## src/rtl/lbus_master_pkg.sv

```systemverilog
// Shared types and constants for the byte-stream local-bus initiator.
package lbus_pkg;

  localparam int LBUS_ADDR_W = 24;
  localparam int LBUS_DATA_W = 8;

  // Command byte layout: read/write flag on top, burst length minus one below it.
  localparam int CMD_RW_BIT  = 7;
  localparam int CMD_LEN_MSB = 6;

  typedef enum logic [2:0] {
    ST_IDLE,
    ST_ADDR,
    ST_WDATA,
    ST_WR_STROBE,
    ST_RD_STROBE,
    ST_RD_SEND,
    ST_GAP
  } lbus_master_state_t;

endpackage

```

## src/rtl/lbus_master_if.sv

```systemverilog
// Byte source, byte sink and local register bus signals of the initiator.
interface lbus_master_if;
  import lbus_pkg::*;

  logic                   rx_valid;
  logic [7:0]             rx_data;
  logic                   rx_ready;
  logic                   tx_valid;
  logic [7:0]             tx_data;
  logic                   tx_ready;
  logic                   lbus_wr_en;
  logic                   lbus_rd_en;
  logic [LBUS_ADDR_W-1:0] lbus_address;
  logic [LBUS_DATA_W-1:0] lbus_wdata;
  logic [LBUS_DATA_W-1:0] lbus_rdata;

  modport master (
    input  rx_valid, rx_data, tx_ready, lbus_rdata,
    output rx_ready, tx_valid, tx_data,
    output lbus_wr_en, lbus_rd_en, lbus_address, lbus_wdata
  );

  modport slave (
    output rx_valid, rx_data, tx_ready, lbus_rdata,
    input  rx_ready, tx_valid, tx_data,
    input  lbus_wr_en, lbus_rd_en, lbus_address, lbus_wdata
  );

endinterface

```

## src/rtl/lbus_master_strobe_timer.sv

```systemverilog
// Down-counter shared by the strobe and gap states; flags the final cycle of a phase.
module lbus_strobe_timer #(
  parameter int WIDTH = 32
) (
  input  logic             clk,
  input  logic             rst_n,
  input  logic             load,
  input  logic [WIDTH-1:0] load_value,
  output logic             last
);

  logic [WIDTH-1:0] cnt;

  // Load with (phase length - 1) on entry, then count down and park at zero.
  always_ff @(posedge clk) begin
    if (!rst_n) begin
      cnt <= '0;
    end else if (load) begin
      cnt <= load_value;
    end else if (cnt != '0) begin
      cnt <= cnt - WIDTH'(1);
    end
  end

  assign last = (cnt == '0);

endmodule

```

## src/rtl/lbus_master.sv

```systemverilog
// Command-byte parser driving stretched, gapped rd/wr strobes on the local bus.
// Optional inter-byte timeout is compiled in with LBUS_MASTER_TIMEOUT_EN.
module lbus_master
  import lbus_pkg::*;
#(
  parameter int unsigned HOLD_CYCLES    = 4,
  parameter int unsigned GAP_CYCLES     = 3,
  parameter int unsigned TIMEOUT_CYCLES = 1_000_000
) (
  input  logic          clk,
  input  logic          rst_n,
  lbus_master_if.master bus,
  output logic          busy
);

  lbus_master_state_t state, next_state;

  logic        rw;
  logic [7:0]  count;
  logic [1:0]  byte_idx;
  logic        ready_en;
  logic        rx_fire;
  logic        tx_fire;
  logic        timer_load;
  logic [31:0] timer_value;
  logic        timer_last;
  logic        timeout_hit;

  // rx_ready stays low through reset and rises one cycle after release.
  assign bus.rx_ready = ready_en &&
                        (state == ST_IDLE || state == ST_ADDR || state == ST_WDATA);
  assign rx_fire        = bus.rx_valid && bus.rx_ready;
  assign tx_fire        = bus.tx_valid && bus.tx_ready;
  assign bus.tx_valid   = (state == ST_RD_SEND);
  assign bus.lbus_wr_en = (state == ST_WR_STROBE);
  assign bus.lbus_rd_en = (state == ST_RD_STROBE);
  assign busy           = (state != ST_IDLE);

  lbus_strobe_timer #(.WIDTH(32)) u_timer (
    .clk        (clk),
    .rst_n      (rst_n),
    .load       (timer_load),
    .load_value (timer_value),
    .last       (timer_last)
  );

`ifdef LBUS_MASTER_TIMEOUT_EN
  logic [31:0] idle_cnt;

  // Count silent cycles while a frame is waiting for bytes; any accepted byte restarts it.
  always_ff @(posedge clk) begin
    if (!rst_n) begin
      idle_cnt <= '0;
    end else if ((state != ST_ADDR && state != ST_WDATA) || rx_fire) begin
      idle_cnt <= '0;
    end else begin
      idle_cnt <= idle_cnt + 32'd1;
    end
  end

  assign timeout_hit = (idle_cnt == 32'(TIMEOUT_CYCLES));
`else
  assign timeout_hit = 1'b0;
`endif

  // Holds ready low until the first edge after reset is released.
  always_ff @(posedge clk) begin
    if (!rst_n) ready_en <= 1'b0;
    else        ready_en <= 1'b1;
  end

  // State register.
  always_ff @(posedge clk) begin
    if (!rst_n) state <= ST_IDLE;
    else        state <= next_state;
  end

  // Next-state decode; the timer is loaded on every entry into a strobe or gap phase.
  always_comb begin
    next_state  = state;
    timer_load  = 1'b0;
    timer_value = 32'(HOLD_CYCLES - 1);
    case (state)
      ST_IDLE: begin
        if (rx_fire) next_state = ST_ADDR;
      end
      ST_ADDR: begin
        if (rx_fire) begin
          if (byte_idx == 2'd2) begin
            if (rw) begin
              next_state = ST_RD_STROBE;
              timer_load = 1'b1;
            end else begin
              next_state = ST_WDATA;
            end
          end
        end else if (timeout_hit) begin
          next_state = ST_IDLE;
        end
      end
      ST_WDATA: begin
        if (rx_fire) begin
          next_state = ST_WR_STROBE;
          timer_load = 1'b1;
        end else if (timeout_hit) begin
          next_state = ST_IDLE;
        end
      end
      ST_WR_STROBE, ST_RD_STROBE: begin
        if (timer_last) begin
          next_state  = (state == ST_RD_STROBE) ? ST_RD_SEND : ST_GAP;
          timer_load  = (state == ST_WR_STROBE);
          timer_value = 32'(GAP_CYCLES - 1);
        end
      end
      ST_RD_SEND: begin
        if (tx_fire) begin
          next_state  = ST_GAP;
          timer_load  = 1'b1;
          timer_value = 32'(GAP_CYCLES - 1);
        end
      end
      ST_GAP: begin
        if (timer_last) begin
          if (count == 8'd1) begin
            next_state = ST_IDLE;
          end else if (rw) begin
            next_state = ST_RD_STROBE;
            timer_load = 1'b1;
          end else begin
            next_state = ST_WDATA;
          end
        end
      end
      default: next_state = ST_IDLE;
    endcase
  end

  // Frame datapath: command fields, address shift/increment, write data and read capture.
  always_ff @(posedge clk) begin
    if (!rst_n) begin
      rw               <= 1'b0;
      count            <= '0;
      byte_idx         <= '0;
      bus.lbus_address <= '0;
      bus.lbus_wdata   <= '0;
      bus.tx_data      <= '0;
    end else begin
      case (state)
        ST_IDLE: begin
          if (rx_fire) begin
            rw       <= bus.rx_data[CMD_RW_BIT];
            count    <= {1'b0, bus.rx_data[CMD_LEN_MSB:0]} + 8'd1;
            byte_idx <= '0;
          end
        end
        ST_ADDR: begin
          if (rx_fire) begin
            bus.lbus_address <= {bus.lbus_address[LBUS_ADDR_W-LBUS_DATA_W-1:0], bus.rx_data};
            byte_idx         <= byte_idx + 2'd1;
          end
        end
        ST_WDATA: begin
          if (rx_fire) bus.lbus_wdata <= bus.rx_data;
        end
        ST_RD_STROBE: begin
          if (timer_last) bus.tx_data <= bus.lbus_rdata;
        end
        ST_GAP: begin
          if (timer_last) begin
            count <= count - 8'd1;
            if (count != 8'd1) bus.lbus_address <= bus.lbus_address + LBUS_ADDR_W'(1);
          end
        end
        default: ;
      endcase
    end
  end

endmodule

```

## src/flat_wrapper.sv

```systemverilog
// flat-port wrapper written by rule: the top's interface ports become plain ports
module lbus_master_flat import lbus_pkg::*;
#(
  parameter int unsigned HOLD_CYCLES    = 4,
  parameter int unsigned GAP_CYCLES     = 3,
  parameter int unsigned TIMEOUT_CYCLES = 1_000_000
)
  (clk, rst_n, busy, bus_rx_valid, bus_rx_data, bus_tx_ready, bus_lbus_rdata, bus_rx_ready, bus_tx_valid, bus_tx_data, bus_lbus_wr_en, bus_lbus_rd_en, bus_lbus_address, bus_lbus_wdata);
  lbus_master_if bus_i ();
  input  logic clk;
  input  logic rst_n;
  output logic busy;
  input wire logic [$bits(bus_i.rx_valid)-1:0] bus_rx_valid;
  input wire logic [$bits(bus_i.rx_data)-1:0] bus_rx_data;
  input wire logic [$bits(bus_i.tx_ready)-1:0] bus_tx_ready;
  input wire logic [$bits(bus_i.lbus_rdata)-1:0] bus_lbus_rdata;
  output wire logic [$bits(bus_i.rx_ready)-1:0] bus_rx_ready;
  output wire logic [$bits(bus_i.tx_valid)-1:0] bus_tx_valid;
  output wire logic [$bits(bus_i.tx_data)-1:0] bus_tx_data;
  output wire logic [$bits(bus_i.lbus_wr_en)-1:0] bus_lbus_wr_en;
  output wire logic [$bits(bus_i.lbus_rd_en)-1:0] bus_lbus_rd_en;
  output wire logic [$bits(bus_i.lbus_address)-1:0] bus_lbus_address;
  output wire logic [$bits(bus_i.lbus_wdata)-1:0] bus_lbus_wdata;
  assign bus_i.rx_valid = bus_rx_valid;
  assign bus_i.rx_data = bus_rx_data;
  assign bus_i.tx_ready = bus_tx_ready;
  assign bus_i.lbus_rdata = bus_lbus_rdata;
  assign bus_rx_ready = bus_i.rx_ready;
  assign bus_tx_valid = bus_i.tx_valid;
  assign bus_tx_data = bus_i.tx_data;
  assign bus_lbus_wr_en = bus_i.lbus_wr_en;
  assign bus_lbus_rd_en = bus_i.lbus_rd_en;
  assign bus_lbus_address = bus_i.lbus_address;
  assign bus_lbus_wdata = bus_i.lbus_wdata;
  lbus_master #(.HOLD_CYCLES(HOLD_CYCLES), .GAP_CYCLES(GAP_CYCLES), .TIMEOUT_CYCLES(TIMEOUT_CYCLES)) u_core (.clk(clk), .rst_n(rst_n), .bus(bus_i), .busy(busy));
endmodule
```

## config.mk

```make
export PLATFORM = asap7
export DESIGN_NAME = lbus_master_flat
export DESIGN_NICKNAME = d
export VERILOG_FILES = /design/src/rtl/lbus_master_pkg.sv /design/src/rtl/lbus_master_if.sv /design/src/rtl/lbus_master_strobe_timer.sv /design/src/rtl/lbus_master.sv /design/src/flat_wrapper.sv
export SDC_FILE = /design/constraint.sdc
export NUM_CORES = 1
export LEC_CHECK = 0
export ABC_AREA = 1
export CAP_MARGIN = 20
export CORE_ASPECT_RATIO = 0.8
export CORE_MARGIN = 1
export CORE_UTILIZATION = 40
export CORNER = BC
export DETAILED_ROUTE_END_ITERATION = 10
export DONT_BUFFER_PORTS = 1
export GPL_ROUTABILITY_DRIVEN = 1
export REMOVE_ABC_BUFFERS = 1
export SYNTH_ARGS = -nofsm -noshare
export SYNTH_HDL_FRONTEND = slang
export SYNTH_SLANG_ARGS = --single-unit
export TNS_END_PERCENT = 30
```

## constraint.sdc

```tcl
# times in ps, capacitances in fF
create_clock -name clk -period 220 [get_ports clk]
set_input_delay 33 -clock clk [delete_from_list [all_inputs] [get_ports clk]]
set_output_delay 33 -clock clk [all_outputs]
set_load 5 [all_outputs]
```

==> results of run 1 <==
[worst paths after layout]
| kind | start | to | slack, ps | cells past startpoint |
|---|---|---|---|---|
| setup / recovery | u_core.state[0] | u_core.bus.lbus_address[10] | 7 | 10 |
| hold / removal | bus_lbus_rdata[6] | u_core.bus.tx_data[6] | 1 | 4 |
| setup reg to reg | u_core.state[0] | u_core.bus.lbus_address[10] | 7 | 10 |
| hold reg to reg | u_core.byte_idx[0] | u_core.byte_idx[0] | 41 | 1 |
[routing by layer]
layer / track usage / vias up / routed length [um]
M1: - / 2561 / -
M2: 0.185 / 3386 / 748
M3: 0.157 / 280 / 841
M4: 0.0259 / 61 / 144
M5: 0.0213 / 0 / 59
M6: 0 / 0 / 0
M7: 0 / - / 0
[final cells by class]
type                    instances  area [um^2]
fillers                      1105          111
multi-input cells             508         53.7
flip-flops and latches         87         25.4
repair buffers                131         11.9
inverters                      96         4.34
well taps                      96         2.80
clock buffers                  11         1.59
clock inverters                 5        0.758
[cell families after synthesis]
kind of cell,share of synthesized area
AO/OA/AOI/OAI,0.227
XOR/XNOR,0.0562
AND/OR/NAND/NOR,0.342
buffers and inverters,0.0787
flip-flops,0.296
[through the flow]
step | power, uW | setup TNS [ps] | hold slack (ps)
floorplan | 2320 | -10308 | 23.8
global placement | 2780 | 0 | 29.2
detailed placement | 2790 | 0 | 29.7
CTS | 3250 | 0 | 0.522
global route | 3370 | -3.52 | -0.133
finish | 3260 | 0 | 1.49
[tightest hold or removal path: stages]
cell and delay (ps):
BUFx2_ASAP7_75t_R 10, INVx1_ASAP7_75t_R 6, AOI21x1_ASAP7_75t_R 7, OA21x2_ASAP7_75t_R 12
[sequential cells by signal, summed over array words and instances, names as in the netlist]
register,count
u_core.bus.lbus_address,24
u_core.rw,1
u_core.u_timer.cnt,32
u_core.bus.lbus_wdata,8
u_core.state,3
u_core.ready_en,1
u_core.byte_idx,2
u_core.count,8
u_core.bus.tx_data,8
[what timing repair did]
action	4_1_cts	5_1_grt
endpoints found under the setup margin	5	44
hold buffers	21	4
endpoints found under the hold margin	43	4
gates resized for setup	2	10
setup buffers	0	3
pin swaps	0	2
[cell usage in the layout, fill, tap and decap left out, drive strengths merged, types with 3 or more instances in the layout]
cell	instances
NAND3	16
AOI21	47
NAND2	102
OAI21	32
OR3	3
AND4	18
NOR2	94
XOR2	24
INV	100
OA21	43
OA211	10
BUF	142
DFFHQN	87
AND2	24
XNOR2	6
AOI211	7
AND3	32
NOR3	12
AO21	34
[where the power goes]
part | leakage, uW | internal [uW] | switching (uW)
Sequential | 0.0143 | 808 | 99.2
Clock | 0.00181 | 210 | 246
Combinational | 0.0546 | 909 | 987
Total | 0.0707 | 1930 | 1330
==> results.toml, run 1 <==
[status]
outcome = "finished clean"

[drt]
avgViaCountPerCell = 6.73
drt-initial-drc-count = 66
residual_drc_count = 0
via_count = 6288
detail-route-antenna-nets = 0
avgRoutedWirePerCell_um = 1.92
first_pass_iters = 3
routed_wirelength_um = 1790

[synthesis]
synthCells = 722
synth_most_common_cell = "NAND2x1_ASAP7_75t_R"
netlist.area_leader.share = 0.296
yosys_most_used_dff = "DFFHQNx1_ASAP7_75t_R"
post_synth.cell_area_avg_um2 = 0.119
yosys-top-cells-area = "DFFHQNx1_ASAP7_75t_R 30%, NAND2x1_ASAP7_75t_R 10%, NOR2x1_ASAP7_75t_R 9.2%"
synth_sequential_area_ratio = 0.296
netlist_top_cells_count = "99 x NAND2x1_ASAP7_75t_R, 91 x INVx1_ASAP7_75t_R, 90 x NOR2x1_ASAP7_75t_R, 87 x DFFHQNx1_ASAP7_75t_R, 47 x AOI21x1_ASAP7_75t_R"
yosysWarnings = 1
ys_types = 30
register_bit_total_from_synthesis = 87
synthArstFlopShare = 0
mappedNetlistArea_um2 = 85.6
cell_type_with_the_largest_total_area_after_synthesis = "DFFHQNx1_ASAP7_75t_R"

[critical_path]
criticalPathCategory = "reg -> reg"
timing.critical_path.from_type = "register"
cp_cell_sequence = "NOR2x1 -> INVx1 -> AND3x2 -> NAND2x1 -> AND2x4 -> NOR2x2 -> INVx2 -> BUFx6f -> AO21x1 -> AOI21x1"
cp_num_buf_inv = 3
worst_ep_required_time_ps = 259
timing.critical_path.fanout_max = 10
timing.critical_path.arrival_ps = 252
critPathMaxStageDelay_ps = 52
critPathSlowestCell = "DFFHQNx2_ASAP7_75t_R"
critical_path.top_delay_family = "simple AND/OR/NAND/NOR gates"
setup.worst_path.end_class = "register"

[sta]
skew_ps = 5.23
worst_slack_ps = 7.21
min_period_over_period = 0.967
slew_limit_headroom = 0.683
fin_crit_ps = 213
final_count_of_hold_timing_violations = 0
rsz0062_at_grt = "true"
fmax_ghz = 4.70
finalSetupViolations = 0
finalMaxSlewViolations = 0
worst_pin_slew_ps = 101

[placement]
place.gp.congestion = 0.542
dp_worst_setup_slack_ps = 1.57
buffer_ports.inserted = 0
hpwl_um = 1380
detailed_place.area_um2 = 95.7
dpl.cell_count = 890

[clock_network]
cts_tree = "done"
clk_pin_slew_worst_paths_ps = 26
clock_sinks = 87
clock_tree.buffer_depth = 2
clkLatencyLatePin_ps = 52
cts_htree_levels = 3
cts_root_buffer = "BUFx4_ASAP7_75t_R"
cts-buffers-inserted = 9

[floorplan]
rows = 48
die-area_um2 = 277
die_h_um = 15.1
die_extent_in_x_um = 18.4
coreArea_um2 = 211
io_pins = 65
floorplan.initialDensity = 0.405

[final_layout]
finish.cell_count_without_fillers = 934
syn_to_final_growth_pct = 17.4
drive_above_1_share = 0.328
layout.cell_area.non_filler_um2 = 101
finalCoreUtilization = 0.476
finish.net_count = 853
antennaDiodeCount = 0

[global_route]
overflow = 0
grt_start_max_net_pins = 36
wire_length_of_the_first_global_routing_pass_um = 2900
first_global_vias = 6083
grt_use_total = 0.0800

[worst_hold_path]
hold_path_class = "in -> reg"

[power]
total_leakage_power_uw = 0.0707
ratio_of_total_power_to_cell_area_mw_per_mm2 = 32400
largest_voltage_drop_on_the_vdd_net_v = 0.00999

[flow_run]
max-cap-violations = 0
(Power assumes the default switching activity.)
==> run 2: changes to the inputs <==
ABC_AREA = not set   (was 1)
==> results.toml, run 2 <==
[status]
outcome = "finished, violations left"
violations = "setup timing"

[sta]
worst_slack_ps = -0.416
worst_pin_slew_ps = 82.3
finalSetupViolations = 1
fmax_ghz = 4.54
finalMaxSlewViolations = 0
final_count_of_hold_timing_violations = 0
fin_crit_ps = 220
min_period_over_period = 1.00
rsz0062_at_grt = "true"
slew_limit_headroom = 0.743
skew_ps = 3.48

[critical_path]
timing.critical_path.arrival_ps = 261
setup.worst_path.end_class = "register"
timing.critical_path.fanout_max = 3
r2r_start = "u_core.bus.lbus_address[4]"
critical_path.startpoint = "u_core.bus.lbus_address[4]"
cp_cell_sequence = "OR5x1 -> OR4x1 -> OR4x1 -> OR5x1 -> OAI22x1 -> AO32x1"
timing.critical_path.from_type = "register"
critPathMaxStageDelay_ps = 40
criticalPathCategory = "reg -> reg"
worst_ep_required_time_ps = 261
critPathSlowestCell = "DFFHQNx1_ASAP7_75t_R"

[drt]
avgViaCountPerCell = 7.56
avgRoutedWirePerCell_um = 2.20
routed_wirelength_um = 1760
first_pass_iters = 5
residual_drc_count = 0
detail-route-antenna-nets = 0
via_count = 6057
drt-initial-drc-count = 196

[floorplan]
die_h_um = 14.2
coreArea_um2 = 180
floorplan.initialDensity = 0.412
die_extent_in_x_um = 17.2
rows = 44
io_pins = 65
die-area_um2 = 245

[placement]
dpl.cell_count = 749
place.gp.congestion = 0.573
buffer_ports.inserted = 0
dp_worst_setup_slack_ps = -9.76
hpwl_um = 1240

[clock_network]
cts_htree_levels = 3
cts_root_buffer = "BUFx4_ASAP7_75t_R"
clkLatencyLatePin_ps = 49
cts_tree = "done"
cts-buffers-inserted = 9
clock_sinks = 87
clk_pin_slew_worst_paths_ps = 20
clock_tree.buffer_depth = 2

[power]
switching_share = 0.360
ratio_of_total_power_to_cell_area_mw_per_mm2 = 34200
sequential_share_of_power = 0.295
power.share.combinational = 0.566
total_leakage_power_uw = 0.0668
clkPwrFrac = 0.138
power_switching_uw = 1100
p_int_uw = 1950
largest_voltage_drop_on_the_vdd_net_v = 0.00951

[final_layout]
top_regs = "u_core.u_timer.cnt x32, u_core.bus.lbus_address x24"
syn_to_final_growth_pct = 19.9
sequential_cell_area_um2 = 25.4
drive_above_1_share = 0.425
layout_commonest_cell = "BUFx3_ASAP7_75t_R"
finalCoreUtilization = 0.495
top_register = "u_core.u_timer.cnt"
finish.net_count = 729
finish.cell_count_without_fillers = 801
max_ffs_per_register = 32
antennaDiodeCount = 0
multi_input_comb_area_um2 = 43.8
layout.cells.most_common_list = "90 x BUFx3_ASAP7_75t_R, 86 x DFFHQNx1_ASAP7_75t_R, 61 x INVx1_ASAP7_75t_R"
fillerInstances = 846

[worst_hold_path]
hold_path_class = "in -> reg"
min-delay-start = "rst_n"

[global_route]
overflow = 0
grt_use_total = 0.0879
first_global_vias = 5511
grt_start_max_net_pins = 37
wire_length_of_the_first_global_routing_pass_um = 2760

[flow_run]
max-cap-violations = 0

[synthesis]
mappedNetlistArea_um2 = 74.3
netlist.area_leader.share = 0.341
netlist_top_cells_count = "87 x DFFHQNx1_ASAP7_75t_R, 63 x INVx1_ASAP7_75t_R, 50 x AO21x1_ASAP7_75t_R, 40 x NAND2x1_ASAP7_75t_R, 37 x BUFx2_ASAP7_75t_R"
yosys_most_used_dff = "DFFHQNx1_ASAP7_75t_R"
post_synth.cell_area_avg_um2 = 0.124
synth_sequential_area_ratio = 0.341
yosys-top-cells-area = "DFFHQNx1_ASAP7_75t_R 34%, AO21x1_ASAP7_75t_R 5.9%, OA211x2_ASAP7_75t_R 5.5%"
register_bit_total_from_synthesis = 87
ys_types = 33
synth_most_common_cell = "DFFHQNx1_ASAP7_75t_R"
cell_type_with_the_largest_total_area_after_synthesis = "DFFHQNx1_ASAP7_75t_R"
synthCells = 600
synthArstFlopShare = 0
yosysWarnings = 1
## run 2: cell count changes in the layout (fill, tap and decap cells not counted), sizes merged, moves of 17 or more
cell	before	now
OAI21	32	15
NOR2	94	17
AOI21	47	19
NAND2	102	40
INV	100	64
OA21	43	25
OA211	10	35
XOR2	24	5
OR3	3	20
## run 2: final cells by class
class	count	area share
Clock inverter	1	0.000818
Clock buffer	14	0.0208
Tap cell	88	0.0288
Timing Repair Buffer	138	0.142
Multi-Input combinational cell	410	0.491
Inverter	63	0.0312
Sequential cell	87	0.285
## run 2: metrics by stage
step	cell area [um^2]	TNS (ps)	hold slack [ps]	total power, uW
floorplan	71.3	-7852	23.8	2130
global placement	83.4	-36.5	28.6	2550
detailed placement	83.4	-84.3	30.1	2560
CTS	87.6	-6.08	-1.45	3000
global route	89.1	-46.0	0.346	3140
finish	89.1	-0.416	2.89	3050
## run 2: power groups by stage
stage               clock network [uW]  registers [uW]  logic [uW]
global route                       445             906        1790
CTS                                427             899        1680
floorplan                            0             982        1140
finish                             421             899        1720
detailed placement                   0             922        1640
global placement                     0             920        1630
## run 2: logic make-up after synthesis
kind of cell              count (synthesis)  synth area share
DFF                                      87             0.341
buffers and inverters                   103            0.0785
xor gates and xnor gates                 23            0.0496
AOI/OAI and AO/OA                       180             0.274
and+or+nand+nor                         207             0.256
## run 2: path summary, 6_finish.rpt
| path | depth (start not counted) | end | slack, ps |
|---|---|---|---|
| max | 6 | u_core.bus.lbus_address[23] | -0.4 |
| min | 2 | u_core.bus.lbus_address[21] | 3 |
| max reg2reg | 6 | u_core.bus.lbus_address[23] | -0.4 |
| min reg2reg | 2 | u_core.byte_idx[1] | 47 |
## run 2: what timing repair did
item / CTS / global route
pin swaps: 12 / 16
hold buffers: 22 / 8
setup buffers: 4 / 2
setup endpoints to repair: 24 / 45
gates resized for setup: 7 / 19
hold endpoints to repair: 39 / 10
gates cloned: 0 / 1
## run 2: metal layers
metal	wire [um]	up-vias	GRT usage
M1	-	2355	-
M2	710	3263	0.209
M3	785	385	0.162
M4	204	54	0.0360
M5	58	0	0.0210
M6	0	0	0
M7	0	-	0
## run 2: worst max-delay path, delay by kind of cell (launching register included)
| kind | cells | cell delay [ps] |
|---|---|---|
| and+or+nand+nor | 4 | 140 |
| AOI/OAI and AO/OA | 2 | 31 |
| DFF | 1 | 40 |
==> run 3: changes to the inputs <==
ABC_AREA = 1   (was not set)
CORE_MARGIN = 2   (was 1)
==> results.toml, run 3 (same netlist as run 1, synthesis figures left out) <==
[drt]
drt-initial-drc-count = 67
detail-route-antenna-nets = 0
routed_wirelength_um = 1890
avgRoutedWirePerCell_um = 2.04
via_count = 6306
avgViaCountPerCell = 6.80
residual_drc_count = 0
first_pass_iters = 4

[placement]
dpl.cell_count = 885
place.gp.congestion = 0.549
hpwl_um = 1460
buffer_ports.inserted = 0

[power]
ratio_of_total_power_to_cell_area_mw_per_mm2 = 32500
largest_voltage_drop_on_the_vdd_net_v = 0.0101
switching_share = 0.402
p_int_uw = 1940
total_leakage_power_uw = 0.0697
power_switching_uw = 1300
clkPwrFrac = 0.143
power.share.combinational = 0.577
report.power.total_uw = 3240
sequential_share_of_power = 0.280

[final_layout]
drive_above_1_share = 0.318
layout.cells.most_common_list = "98 x NAND2x1_ASAP7_75t_R, 95 x BUFx3_ASAP7_75t_R, 91 x INVx1_ASAP7_75t_R"
top_register = "u_core.u_timer.cnt"
layout_commonest_cell = "NAND2x1_ASAP7_75t_R"
syn_to_final_growth_pct = 16.4
finish.net_count = 848
top_regs = "u_core.u_timer.cnt x32, u_core.bus.lbus_address x24"
fillerInstances = 1073
max_ffs_per_register = 32
finish.cell_count_without_fillers = 927
antennaDiodeCount = 0

[floorplan]
floorplan.initialDensity = 0.415
rows = 47
coreArea_um2 = 206
io_pins = 65
die-area_um2 = 348
die_extent_in_x_um = 20.4
die_h_um = 17.1

[clock_network]
clock_tree.buffer_depth = 2
cts_tree = "done"
cts_htree_levels = 3
cts-buffers-inserted = 9
cts_root_buffer = "BUFx4_ASAP7_75t_R"
clk_pin_slew_worst_paths_ps = 21
clock_sinks = 87
clkLatencyLatePin_ps = 50

[sta]
finalSetupViolations = 0
finalMaxSlewViolations = 0
slew_limit_headroom = 0.737
fmax_ghz = 4.70
min_period_over_period = 0.966
worst_pin_slew_ps = 84.2
skew_ps = 3.87
rsz0062_at_grt = "true"
fin_worst_hold_slack_ps = 3.64
fin_crit_ps = 213
final_count_of_hold_timing_violations = 0

[critical_path]
setup.worst_path.end_class = "register"
r2r_start = "u_core.u_timer.cnt[0]"
cp_cell_sequence = "NAND2x2 -> NOR2x2 -> NAND2x2 -> NOR2x2 -> NAND2x1 -> BUFx3 -> AOI21x1 -> NAND2x1 -> OAI21x1 -> AOI21x1"
cp_num_buf_inv = 1
critPathSlowestCell = "DFFHQNx1_ASAP7_75t_R"
critPathMaxStageDelay_ps = 47
worst_ep_required_time_ps = 260
timing.critical_path.fanout_max = 5
critical_path.top_delay_family = "simple AND/OR/NAND/NOR gates"
timing.critical_path.arrival_ps = 252
criticalPathCategory = "reg -> reg"
timing.critical_path.from_type = "register"
critical_path.startpoint = "u_core.u_timer.cnt[0]"

[global_route]
wire_length_of_the_first_global_routing_pass_um = 2990
overflow = 0
grt_use_total = 0.0663
first_global_vias = 6009
grt_start_max_net_pins = 33

[flow_run]
max-cap-violations = 0

[worst_hold_path]
hold_path_class = "in -> reg"
min-delay-start = "bus_rx_data[4]"

[status]
outcome = "finished clean"
run 3: cell types whose count changed in the layout (fill, tap and decap cells not counted), moves of 13 or more:
| cell | previous run | this run |
|---|---|---|
| AND2x2_ASAP7_75t_R | 35 | 22 |
| AO32x1_ASAP7_75t_R | 14 | 0 |
| NAND3x1_ASAP7_75t_R | 0 | 16 |
| NAND2x1_ASAP7_75t_R | 40 | 98 |
| AOI21x1_ASAP7_75t_R | 19 | 47 |
| XOR2x2_ASAP7_75t_R | 5 | 24 |
| OAI21x1_ASAP7_75t_R | 15 | 32 |
| AO21x1_ASAP7_75t_R | 49 | 33 |
| OR3x1_ASAP7_75t_R | 19 | 3 |
| NOR2x1_ASAP7_75t_R | 16 | 90 |
| OA21x2_ASAP7_75t_R | 25 | 43 |
| OA211x2_ASAP7_75t_R | 35 | 10 |
| INVx1_ASAP7_75t_R | 61 | 91 |
run 3: per-stage QoR:
| stage | instance area (um^2) | TNS (ps) | utilization | setup WS (ps) |
|---|---|---|---|---|
| global placement | 95.2 | -7.09 | 0.462 | -2.19 |
| CTS | 98.9 | 0 | 0.479 | 4.05 |
| detailed placement | 95.2 | -33.5 | 0.462 | -4.04 |
| finish | 99.6 | 0 | 0.483 | 7.42 |
| floorplan | 83.1 | -10308 | - | -238 |
| global route | 99.6 | -8.03 | 0.483 | -3.43 |
run 3: timing repair:
action	in CTS	in global routing
resized for setup	2	2
setup buffers	1	5
endpoints found under the hold margin	42	1
endpoints found under the setup margin	10	21
hold buffers	18	1
gates cloned	0	1
pin swaps	0	2
run 3: per-layer routing:
layer / vias to the layer above / GRT usage / wire (um) / part of all wire
M4: 52 / 0.0249 / 188 / 0.099
M7: - / 0 / 0 / 0
M2: 3419 / 0.157 / 795 / 0.42
M1: 2551 / - / - / -
M6: 0 / 0 / 0 / 0
M3: 284 / 0.127 / 860 / 0.46
M5: 0 / 0.0136 / 46 / 0.024
run 3: worst paths after layout:
kind,to,slack [ps],cells past startpoint
worst max-delay path,u_core.state[2],7,10
worst min register to register,u_core.byte_idx[0],42,1
worst max register to register,u_core.state[2],7,10
worst min-delay path,u_core.bus.lbus_wdata[4],4,2
run 3: power by group through the flow:
stage / clock, uW / combinational (uW) / sequential (uW)
2_1_floorplan: 0 / 1350 / 965
3_3_place_gp: 0 / 1820 / 935
3_5_place_dp: 0 / 1830 / 936
4_1_cts: 466 / 1860 / 908
5_1_grt: 483 / 1960 / 915
6_report: 463 / 1870 / 907
run 3: area by class of cell:
class | count | area (um^2) | share of cell area
inverters | 96 | 4.33 | 0.0435
clock inverters | 2 | 0.190 | 0.00190
multi-input cells | 508 | 53.5 | 0.538
repair buffers | 126 | 11.4 | 0.114
clock buffers | 14 | 2.01 | 0.0202
well taps | 94 | 2.74 | 0.0275
flip-flops and latches | 87 | 25.4 | 0.255
